## config.mk

```make
export PLATFORM = ihp-sg13g2
export DESIGN_NAME = seg_letter_encoder
export DESIGN_NICKNAME = d
export VERILOG_FILES = /design/src/rtl/seg_letters_pkg.sv /design/src/rtl/seg_pattern_lookup.sv /design/src/rtl/seg_letter_encoder.sv
export SDC_FILE = /design/constraint.sdc
export NUM_CORES = 1
export LEC_CHECK = 0
export ABC_AREA = 0
export BUFFER_PORTS_ARGS = -buffer_cell sg13g2_buf_2
export CAP_MARGIN = 5
export CELL_PAD_IN_SITES_DETAIL_PLACEMENT = 1
export CELL_PAD_IN_SITES_GLOBAL_PLACEMENT = 2
export CORE_UTILIZATION = 37
export CTS_BUF_LIST = sg13g2_buf_4 sg13g2_buf_8 sg13g2_buf_16
export DETAILED_ROUTE_END_ITERATION = 6
export PLACE_DENSITY_LB_ADDON = 0.15
export SLEW_MARGIN = 20
export SYNTH_ARGS = -nofsm -noshare
export SYNTH_HDL_FRONTEND = slang
export SYNTH_HIERARCHICAL = 1
export SYNTH_SLANG_ARGS = --single-unit
```

## constraint.sdc

```tcl
create_clock -name clk -period 1.8 [get_ports clk]
set_clock_uncertainty 0.05 [all_clocks]
set_input_delay 0.18 -clock clk [delete_from_list [all_inputs] [get_ports clk]]
set_output_delay 0.18 -clock clk [all_outputs]
set_load 0.01 [all_outputs]
```

## src/rtl/seg_letters_pkg.sv

```systemverilog
// seg_letters_pkg: segment pattern constants, word geometry and encoder states
package seg_letters_pkg;
  localparam int LETTER_W     = 3;
  localparam int WORD_LETTERS = 4;
  localparam logic [6:0] SEG_P0    = 7'b0000010;
  localparam logic [6:0] SEG_P1    = 7'b1100000;
  localparam logic [6:0] SEG_P2    = 7'b0110001;
  localparam logic [6:0] SEG_P3    = 7'b1000010;
  localparam logic [6:0] SEG_P4    = 7'b0010000;
  localparam logic [6:0] SEG_P5    = 7'b0111000;
  localparam logic [6:0] SEG_P6    = 7'b0000100;
  localparam logic [6:0] SEG_P7    = 7'b1101000;
  localparam logic [6:0] SEG_BLANK = 7'b1111111;
  typedef enum logic {COLLECT, EMIT} enc_state_t;
endpackage

```

## src/rtl/seg_pattern_lookup.sv

```systemverilog
// seg_pattern_lookup: active-low 7-segment pattern to 3-bit letter code, hit=0 when unrecognized
module seg_pattern_lookup
  import seg_letters_pkg::*;
(
  input  logic [6:0]          seg,
  output logic [LETTER_W-1:0] code,
  output logic                hit
);
  // decode table; unknown patterns (blank included) give code 0 with hit low
  always_comb begin
    code = '0;
    hit  = 1'b1;
    case (seg)
      SEG_P0:  code = 3'd0;
      SEG_P1:  code = 3'd1;
      SEG_P2:  code = 3'd2;
      SEG_P3:  code = 3'd3;
      SEG_P4:  code = 3'd4;
      SEG_P5:  code = 3'd5;
      SEG_P6:  code = 3'd6;
      SEG_P7:  code = 3'd7;
      default: hit = 1'b0;
    endcase
  end
endmodule

```

## src/rtl/seg_letter_encoder.sv

```systemverilog
// seg_letter_encoder: assembles up to four decoded segment letters into a word; SEG_ERR_COUNT_EN adds err_count
module seg_letter_encoder
  import seg_letters_pkg::*;
(
  input  logic        clk,
  input  logic        rst_n,
  input  logic        in_valid,
  output logic        in_ready,
  input  logic [6:0]  in_seg,
  input  logic        in_last,
  output logic        word_valid,
  input  logic        word_ready,
  output logic [11:0] word_codes,
  output logic [2:0]  word_len,
  output logic        word_err
`ifdef SEG_ERR_COUNT_EN
  , output logic [7:0] err_count
`endif
);
  enc_state_t state_q, state_d;
  logic [1:0] idx_q, idx_d;
  logic [11:0] slots_q, slots_d;
  logic [2:0] len_q, len_d;
  logic err_q, err_d;
  logic alive_q;
  logic [LETTER_W-1:0] code;
  logic hit, acc;
  seg_pattern_lookup u_lookup (.seg(in_seg), .code(code), .hit(hit));
  assign in_ready   = alive_q && (state_q == COLLECT);
  assign word_valid = (state_q == EMIT);
  assign acc        = in_valid && in_ready;
  assign word_codes = slots_q;
  assign word_len   = len_q;
  assign word_err   = err_q;
  // store accepted letters, finish the word on in_last or the fourth letter, clear on handshake
  always_comb begin
    state_d = state_q;
    idx_d   = idx_q;
    slots_d = slots_q;
    len_d   = len_q;
    err_d   = err_q;
    if (acc) begin
      slots_d[LETTER_W*idx_q +: LETTER_W] = code;
      idx_d = idx_q + 2'd1;
      err_d = err_q | ~hit;
      if (in_last || idx_q == 2'd3) begin
        state_d = EMIT;
        len_d   = {1'b0, idx_q} + 3'd1;
      end
    end else if (word_valid && word_ready) begin
      state_d = COLLECT;
      idx_d   = '0;
      slots_d = '0;
      len_d   = '0;
      err_d   = 1'b0;
    end
  end
  // state registers; alive_q holds in_ready low until the first edge after reset
  always_ff @(posedge clk or negedge rst_n) begin
    if (!rst_n) begin
      state_q <= COLLECT;
      idx_q   <= '0;
      slots_q <= '0;
      len_q   <= '0;
      err_q   <= 1'b0;
      alive_q <= 1'b0;
    end else begin
      state_q <= state_d;
      idx_q   <= idx_d;
      slots_q <= slots_d;
      len_q   <= len_d;
      err_q   <= err_d;
      alive_q <= 1'b1;
    end
  end
`ifdef SEG_ERR_COUNT_EN
  logic [7:0] cnt_q, cnt_d;
  assign err_count = cnt_q;
  // saturating count of accepted unrecognized patterns, cleared only by reset
  always_comb cnt_d = (acc && !hit && cnt_q != 8'hFF) ? cnt_q + 8'd1 : cnt_q;
  // error counter register
  always_ff @(posedge clk or negedge rst_n) begin
    if (!rst_n) cnt_q <= '0;
    else cnt_q <= cnt_d;
  end
`endif
endmodule

```

==> flow_summary.toml, run 1 <==
[run_status]
status = "complete, no violations"

[cts]
post-cts-setup-buffer-count = 0
clockBufferDepth = 2
cts_buffers = 5
cts_num_sinks = 20
cts_tree = "done"
root_buffer = "buf_4"
post_cts_resized = 0
clk_pin_slew_ns = 0.04
clock_latency_ns = 0.18
cts-hold-fix-buffers = 0
htreeDepth = 2

[setup_path]
slowest_stage = "nor3_1"
reg2reg_slack_ns = 0.65
path_max_fanout = 6
slowest_delay_ns = 0.29
cp.arrival_ns = 1.22
cp.required_ns = 1.82
reg2reg_from = "word_valid$_DFFE_PN0P_"
start_kind = "input pin"
r2r_cells = 4
worst-path-buf-inv = 2
timing.rr.end = "word_codes[2]$_DFFE_PN0P_"
crit_top_cell = "nor3_1"
worst_setup_path_end_kind = "register"
critical_path.top_delay_family = "simple AND/OR/NAND/NOR gates"
cp_cell_sequence = "buf_2, nor2b_2, and2_2, a22oi_1, nor3_1, inv_1, nor3_1, a21o_1"
critPathKind = "in2reg"

[pwr]
ir_worst_vdd_mv = 3.07
p_comb_share_pct = 16.2
p_int_uw = 862
netSwitchingFraction_pct = 20.2
total_leakage_power_nw = 177
p_clk_share_pct = 18.5
p_seq_share_pct = 65.3
cellPowerDensity_mw_per_mm2 = 461
power_switching_uw = 218

[floorplan]
core.rowCount = 19
tap_cells = 0
die_area_mm2 = 0.0117
fp.dieH_um = 108
die_width_um = 108
core-area_mm2 = 0.00524
ios = 30
start_util_pct = 38.0

[finish]
final_common_cell = "buf_2"
n_antenna_cell = 0
fin_nets = 167
mostFrequentLayoutCells = "30 x buf_2, 20 x dfrbpq_1, 17 x and2_1"
fill_cells = 378
drive_gt1_share_pct = 25.5
areaGrowthSynthToFinish_pct = 17.6

[place]
hpwlAfterDp_um = 3180
place_congestion = 0.474
io_buffers = 29

[timing]
period_share_pct = 66.5
tightest_slew_ns = 0.342
clock.fmax_mhz = 835
finalSetupViolCount = 0
grt_setup_unrepaired = "false"
hold_viol = 0
maxSlewViolCount = 0
post-route-min-period_ns = 1.20
slew_headroom_pct = 86.4
fin_tns_setup_ns = 0
hold_slack_ns = 0.115
drv_fanout = 0

[route]
wl_um = 4090
first_pass_iters = 2
routedWlPerCell_um = 26.7
viasPerCell = 6.08
wl_metal4_um = 0
routedLengthmetal2_um = 2210
routed-wl-metal3_um = 1870
ant_nets = 0
remaining_drc_errors = 0
drt_iter0_markers = 38
num_vias = 931

[grt]
antenna_found_initial = 0
grtUsageTotal_pct = 5.10
grt_pass1_vias = 1055
grt_pass1_wl_um = 6600
grt_max_degree = 9
overflow = 0

[synthesis]
synth-simple-area-share_pct = 25.4
synth_comb_area_leader = "simple AND/OR/NAND/NOR gates"
ys_types = 27
synth_fp_nets = 129
syn_inst = 117
yosys-mux-area-fraction_pct = 9.11
ys_warn_count = 4
synth-compound-area-share_pct = 12.7
syn_area_per_cell_um2 = 17.0
synth_seq_area_share_pct = 49.2
syn_area_mm2 = 0.00199
synthXorXnorAreaFrac_pct = 0.729
synth-seq-cells = 20

[hold_path]
hp-start = "word_ready"
worstHoldPathType = "in2reg"
whs_endpoint = "word_len[1]$_DFFE_PN0P_"
worstHoldPathCells = 2

[flow_run]
cap_violations = 0
through the flow:
stage | std cells | setup WS (ns) | power, mW | util [%] | area, µm²
global placement | 148 | 0.412 | 0.886 | 43.3 | 2270
CTS | 153 | 0.610 | 1.09 | 44.7 | 2340
finish | 153 | 0.603 | 1.08 | 44.7 | 2340
detailed placement | 148 | 0.415 | 0.889 | 43.3 | 2270
global route | 153 | 0.476 | 1.13 | 44.7 | 2340
floorplan | 117 | 0.769 | 0.809 | - | 1990
worst max path at each step:
| stage | start | endpoint | slack [ns] | cells past startpoint |
|---|---|---|---|---|
| 2_1_floorplan | in_seg[5] | word_codes[0]$_DFFE_PN0P_ | 0.77 | 7 |
| 5_1_grt | in_seg[5] | word_codes[0]$_DFFE_PN0P_ | 0.48 | 8 |
| 3_5_place_dp | in_seg[5] | word_codes[0]$_DFFE_PN0P_ | 0.42 | 8 |
| 3_3_place_gp | in_seg[3] | word_codes[0]$_DFFE_PN0P_ | 0.41 | 8 |
| 4_1_cts | in_seg[5] | word_codes[0]$_DFFE_PN0P_ | 0.61 | 8 |
| 6_report | in_seg[5] | word_codes[0]$_DFFE_PN0P_ | 0.60 | 8 |
flip-flops by register name, summed over array words and instances, names as in the netlist:
| register | count |
|---|---|
| alive_q | 1 |
| idx_q | 2 |
| word_codes | 12 |
| word_err | 1 |
| word_len | 3 |
| word_valid | 1 |
metal layers:
metal / part of all wire, % / GRT usage [%]
Metal2: 54 / 12.6
Metal4: 0 / 0
Metal3: 46 / 8.36
Metal5: 0 / 0
power by group through the flow:
stage / combinational, mW / sequential (mW) / clock [mW]
after CTS: 0.178 / 0.706 / 0.207
after global routing: 0.193 / 0.712 / 0.222
after floorplan: 0.0943 / 0.715 / 0
after global placement: 0.175 / 0.711 / 0
final: 0.175 / 0.705 / 0.200
after detailed placement: 0.176 / 0.713 / 0
area by class of cell:
type                    instances  area [µm²]  share of cell area, %
tie cells                       1        7.26                  0.310
inverters                       6        32.7                   1.39
repair buffers                 33         294                   12.5
multi-input cells              88         956                   40.8
flip-flops and latches         20         980                   41.8
clock buffers                   5        72.6                   3.10
kinds of logic (layout without fill, tap and decap cells):
family                    after synthesis  after routing
DFF                                    20             20
xor gates and xnor gates                1              1
and+or+nand+nor                        54             54
muxes                                  10             10
buffers and inverters                   8             44
AOI/OAI and AO/OA                      23             23
other                                   1              1
synthesized netlist by cell type:
library cell  number  share of area, %
buf_2              1              0.46
and2_1            17               7.7
nor3_1             4               1.8
nand3b_1           2               1.3
nor4_1             1              0.55
a22oi_1            5               2.7
nor2b_2            3               1.9
nand3_1            4               1.8
mux2_1            10               9.1
o21ai_1            8               3.6
a21oi_1            1              0.46
tiehi              1              0.36
or4_1              1              0.73
xnor2_1            1              0.73
a21o_1             7               4.5
or2_1              3               1.4
nand2b_1           3               1.4
inv_1              6               1.6
dfrbpq_1          20                49
nand4_1            1              0.55
nor2_1             7               2.6
nor2b_1            4               1.8
buf_1              1              0.36
a221oi_1           2               1.5
or3_1              1              0.64
and2_2             1              0.55
nand2_1            2              0.73
(Power assumes the default switching activity.)
==> run 2, diff against run 1 <==
Settings changed: CORE_UTILIZATION 37 to 34.
Clock period 1.8 ns to 1.2 ns, I/O delays scaled along.
==> run 2 against run 1 <==
Against the previous run: combinational power is 54% higher; sequential share of layout area is 0.98 points lower; wire length is 5.8% higher; clock-buffer cell count stayed put.
==> flow_summary.toml, run 2 (synthesized netlist as in run 1, its figures left out) <==
[grt]
antenna_found_initial = 0
overflow = 0
grtUsageTotal_pct = 5.14
grt_pass1_wl_um = 6860
grt_pass1_vias = 1080
grt_max_degree = 9

[pwr]
power_switching_uw = 327
cellPowerDensity_mw_per_mm2 = 677
p_seq_share_pct = 65.3
totalPowerFinal_mw = 1.62
p_clk_share_pct = 18.1
p_int_mw = 1.30
netSwitchingFraction_pct = 20.1
ir_worst_vdd_mv = 4.40
total_leakage_power_nw = 189
p_comb_share_pct = 16.6

[setup_path]
slowest_stage = "dfrbpq_1"
crit_path_start = "word_valid$_DFFE_PN0P_"
start_kind = "register"
path_max_fanout = 7
cp_cell_sequence = "buf_1, nand2_1, buf_1, and2_1, mux2_1"
cp.arrival_ns = 1.08
critPathKind = "reg2reg"
cp.required_ns = 1.22
slowest_delay_ns = 0.22
crit_top_cell = "buf_1"
reg2reg_from = "word_valid$_DFFE_PN0P_"
worst_setup_path_end_kind = "register"

[hold_path]
worstHoldPathType = "in2reg"
hp-start = "word_ready"

[cts]
cts_num_sinks = 20
clk_pin_slew_ns = 0.04
post-cts-setup-buffer-count = 0
cts-hold-fix-buffers = 0
htreeDepth = 2
cts_tree = "done"
root_buffer = "buf_4"
clockBufferDepth = 2
cts_buffers = 5
clock_latency_ns = 0.19
post_cts_resized = 0

[place]
hpwlAfterDp_um = 3350
io_buffers = 29
dpl.cell_count = 156
place_congestion = 0.519
postPlaceCellArea_mm2 = 0.00233

[route]
routedWlPerCell_um = 26.8
first_pass_iters = 4
ant_nets = 0
num_vias = 953
wl_um = 4320
drt_iter0_markers = 25
remaining_drc_errors = 0
viasPerCell = 5.92

[floorplan]
core-area_mm2 = 0.00545
die_width_um = 112
ios = 30
tap_cells = 0
start_util_pct = 36.6
die_area_mm2 = 0.0124
core.rowCount = 19
fp.dieH_um = 112

[timing]
post-route-min-period_ns = 1.06
clock.fmax_mhz = 947
grt_setup_unrepaired = "false"
hold_viol = 0
tightest_slew_ns = 0.234
fin_tns_setup_ns = 0
hold_slack_ns = 0.0454
slew_headroom_pct = 90.7
finalSetupViolCount = 0
period_share_pct = 88.0
drv_fanout = 0
maxSlewViolCount = 0

[finish]
drive_gt1_share_pct = 23.6
mostFrequentLayoutCells = "29 x buf_2, 20 x dfrbpq_1, 17 x and2_1"
final_area_mm2 = 0.00240
final_common_cell = "buf_2"
instances_no_fill = 161
areaGrowthSynthToFinish_pct = 20.4
n_antenna_cell = 0
fin_nets = 175
largest_reg_flops = 12

[flow_run]
cap_violations = 0

[run_status]
status = "complete, no violations"
==> run 2: changes by cell type in the layout (fill, tap and decap cells not counted) <==
cell,change
buf_2,-1
buf_1,+9
==> run 2: final cells by class <==
type	count	area [µm²]
tie	1	7.26
inverter	6	32.7
timing repair buffer	41	350
clock buffer	5	72.6
fill	382	3050
sequential	20	980
multi-input combinational	88	956
==> run 2: power groups by stage <==
stage | clock (mW) | combinational [mW] | sequential, mW
floorplan | 0 | 0.141 | 1.07
global placement | 0 | 0.271 | 1.07
detailed placement | 0 | 0.272 | 1.07
CTS | 0.304 | 0.275 | 1.06
global route | 0.335 | 0.301 | 1.07
finish | 0.294 | 0.270 | 1.06
==> run 2: worst max-delay path, delay by kind of cell (launching register included) <==
family | cells | cell delay, ns
buf+inv | 2 | 0.28
mux | 1 | 0.11
simple gates | 2 | 0.29
flops | 1 | 0.22
==> run 2: per-stage QoR <==
| stage | utilization [%] | worst slack, ns |
|---|---|---|
| 3_3_place_gp | 42.7 | 0.0595 |
| 4_1_cts | 44.0 | 0.118 |
| 5_1_grt | 44.0 | 0.0407 |
| 6_report | 44.0 | 0.144 |
| 2_1_floorplan | - | 0.229 |
| 3_5_place_dp | 42.7 | 0.0725 |
==> run 2: final timing paths <==
kind                       cells after the start  slack, ns                        end
max reg2reg                                    5       0.14  word_codes[3]$_DFFE_PN0P_
min in group asynchronous                      1       0.14       word_err$_DFFE_PN0P_
min                                            2       0.05    word_len[1]$_DFFE_PN0P_
max in group asynchronous                      2       0.66  word_codes[2]$_DFFE_PN0P_
max                                            5       0.14  word_codes[3]$_DFFE_PN0P_
min reg2reg                                    2       0.25    word_len[1]$_DFFE_PN0P_
==> run 2: metal layers <==
metal	GRT usage (%)	share of wire (%)	wire length [µm]
Metal5	0	0	0
Metal4	0	0.35	15
Metal3	8.56	47	2050
Metal2	12.5	52	2260
==> run 3, diff against run 2 <==
Settings changed: GPL_TIMING_DRIVEN set to 0.
==> run 3 against run 2 <==
Against the previous run: clock-buffer cell count stayed put; via count fell by 3.9%; worst hold slack improved by 0.018 ns; cell area shrank 0.91%; flip-flop and latch count unchanged; sequential share of layout area is 0.37 points higher; largest cell class unchanged; core utilization is 0.40 points lower; clock power increased by 2%; global-route usage decreased by 0.067 points; cell count down 3.1%; fmax is 2.7% lower; register-to-register slack worse by 0.03 ns.
==> flow_summary.toml, run 3 (synthesized netlist as in run 1, its figures left out) <==
[run_status]
status = "complete, no violations"

[finish]
post-route-util_pct = 43.6
seq_area_um2 = 980
areaGrowthSynthToFinish_pct = 19.3
fill_cells = 394
multi_input_area_um2 = 967
fin_nets = 170
final_area_mm2 = 0.00238
final_common_cell = "buf_2"
mostFrequentLayoutCells = "31 x buf_2, 20 x dfrbpq_1, 17 x and2_1"
drive_gt1_share_pct = 26.9
n_antenna_cell = 0
largest_reg_flops = 12

[route]
wl_metal4_um = 22
first_pass_iters = 4
routedWlPerCell_um = 27.1
routedLengthmetal2_um = 2250
wl_um = 4230
num_vias = 916
routed-wl-metal3_um = 1950
viasPerCell = 5.87
ant_nets = 0
remaining_drc_errors = 0
drt_iter0_markers = 29

[grt]
grt_pass1_vias = 1084
busiest_layer = "Metal2"
grt_max_degree = 9
overflow = 0
antenna_found_initial = 0
metal3_usage_pct = 8.50
grtUsageTotal_pct = 5.07
metal4_usage_pct = 0
use_metal2_pct = 12.2
grt_pass1_wl_um = 6790

[setup_path]
r2r_cells = 5
path_max_fanout = 8
cp.required_ns = 1.22
reg2reg_from = "word_valid$_DFFE_PN0P_"
worst_setup_path_end_kind = "register"
timing.rr.end = "word_codes[0]$_DFFE_PN0P_"
cp.arrival_ns = 1.11
reg2reg_slack_ns = 0.11
start_kind = "register"
critPathKind = "reg2reg"

[floorplan]
die_area_mm2 = 0.0124
start_util_pct = 36.6
tap_cells = 0
die_width_um = 112
core-area_mm2 = 0.00545
ios = 30
fp.dieH_um = 112
core.rowCount = 19

[place]
io_buffers = 29
hpwlAfterDp_um = 3350
place_congestion = 0.517
postPlaceCellArea_mm2 = 0.00229

[cts]
htreeDepth = 2
cts-hold-fix-buffers = 0
cts_num_sinks = 20
clockBufferDepth = 2
clk_pin_slew_ns = 0.04
clock_latency_ns = 0.19
root_buffer = "buf_4"
cts_buffers = 5
cts_tree = "done"
post-cts-setup-buffer-count = 0

[timing]
post-route-min-period_ns = 1.09
fin_tns_setup_ns = 0
tightest_slew_ns = 0.280
finalSetupViolCount = 0
drv_fanout = 0
hold_slack_ns = 0.0634
grt_setup_unrepaired = "false"
hold_viol = 0
slew_headroom_pct = 88.8
maxSlewViolCount = 0
period_share_pct = 90.5
clock.fmax_mhz = 921

[hold_path]
hp-start = "word_ready"
worstHoldPathType = "in2reg"
whs_endpoint = "word_len[1]$_DFFE_PN0P_"
worstHoldPathCells = 2

[pwr]
totalPowerFinal_mw = 1.62
total_leakage_power_nw = 188
cellPowerDensity_mw_per_mm2 = 683
ir_worst_vdd_mv = 3.99

[flow_run]
cap_violations = 0
==> run 3: what timing repair did <==
item                                    in CTS  in global routing
resized for setup                            0                  3
endpoints found under the hold margin        0                  0
endpoints found under the setup margin       0                  7
==> run 3: cell type report <==
class	count	area share [%]
Multi-Input combinational cell	88	40.7
Sequential cell	20	41.2
Clock buffer	5	3.05
Timing Repair Buffer	34	12.7
Buffer	2	0.687
Inverter	6	1.37
Tie cell	1	0.305
==> run 3: how the worst max path moves through the flow <==
| stage | from | cells past startpoint | slack (ns) | to |
|---|---|---|---|---|
| floorplan | in_seg[5] | 7 | 0.23 | word_codes[0]$_DFFE_PN0P_ |
| global placement | in_seg[5] | 8 | -0.1 | word_codes[0]$_DFFE_PN0P_ |
| detailed placement | in_seg[5] | 8 | -0.14 | word_codes[0]$_DFFE_PN0P_ |
| CTS | word_valid$_DFFE_PN0P_ | 5 | 0.05 | word_codes[11]$_DFFE_PN0P_ |
| global route | word_valid$_DFFE_PN0P_ | 5 | 0.03 | word_codes[0]$_DFFE_PN0P_ |
| finish | word_valid$_DFFE_PN0P_ | 5 | 0.11 | word_codes[0]$_DFFE_PN0P_ |
==> run 3: layer usage <==
layer   up-vias  share of wire, %
Metal3        6                46
Metal1      505                 -
Metal2      405                53
Metal5        -                 0
Metal4        0              0.52
==> run 3: worst max-delay path, cell delays in order, from the launching register on <==
cell,delay (ns)
dfrbpq_1,0.25
nand3b_1,0.12
buf_2,0.10
buf_2,0.13
mux2_1,0.19
a21o_1,0.12
==> run 3: power by group <==
part	internal, mW	total [mW]	switching (mW)
Clock	0.153	0.300	0.146
Combinational	0.129	0.264	0.135
Sequential	1.01	1.06	0.0454
==> run 3: per-stage QoR <==
step | instances | setup slack (ns)
finish | 156 | 0.114
global route | 156 | 0.0311
CTS | 156 | 0.0468
detailed placement | 151 | -0.137
global placement | 146 | -0.0971
floorplan | 117 | 0.229
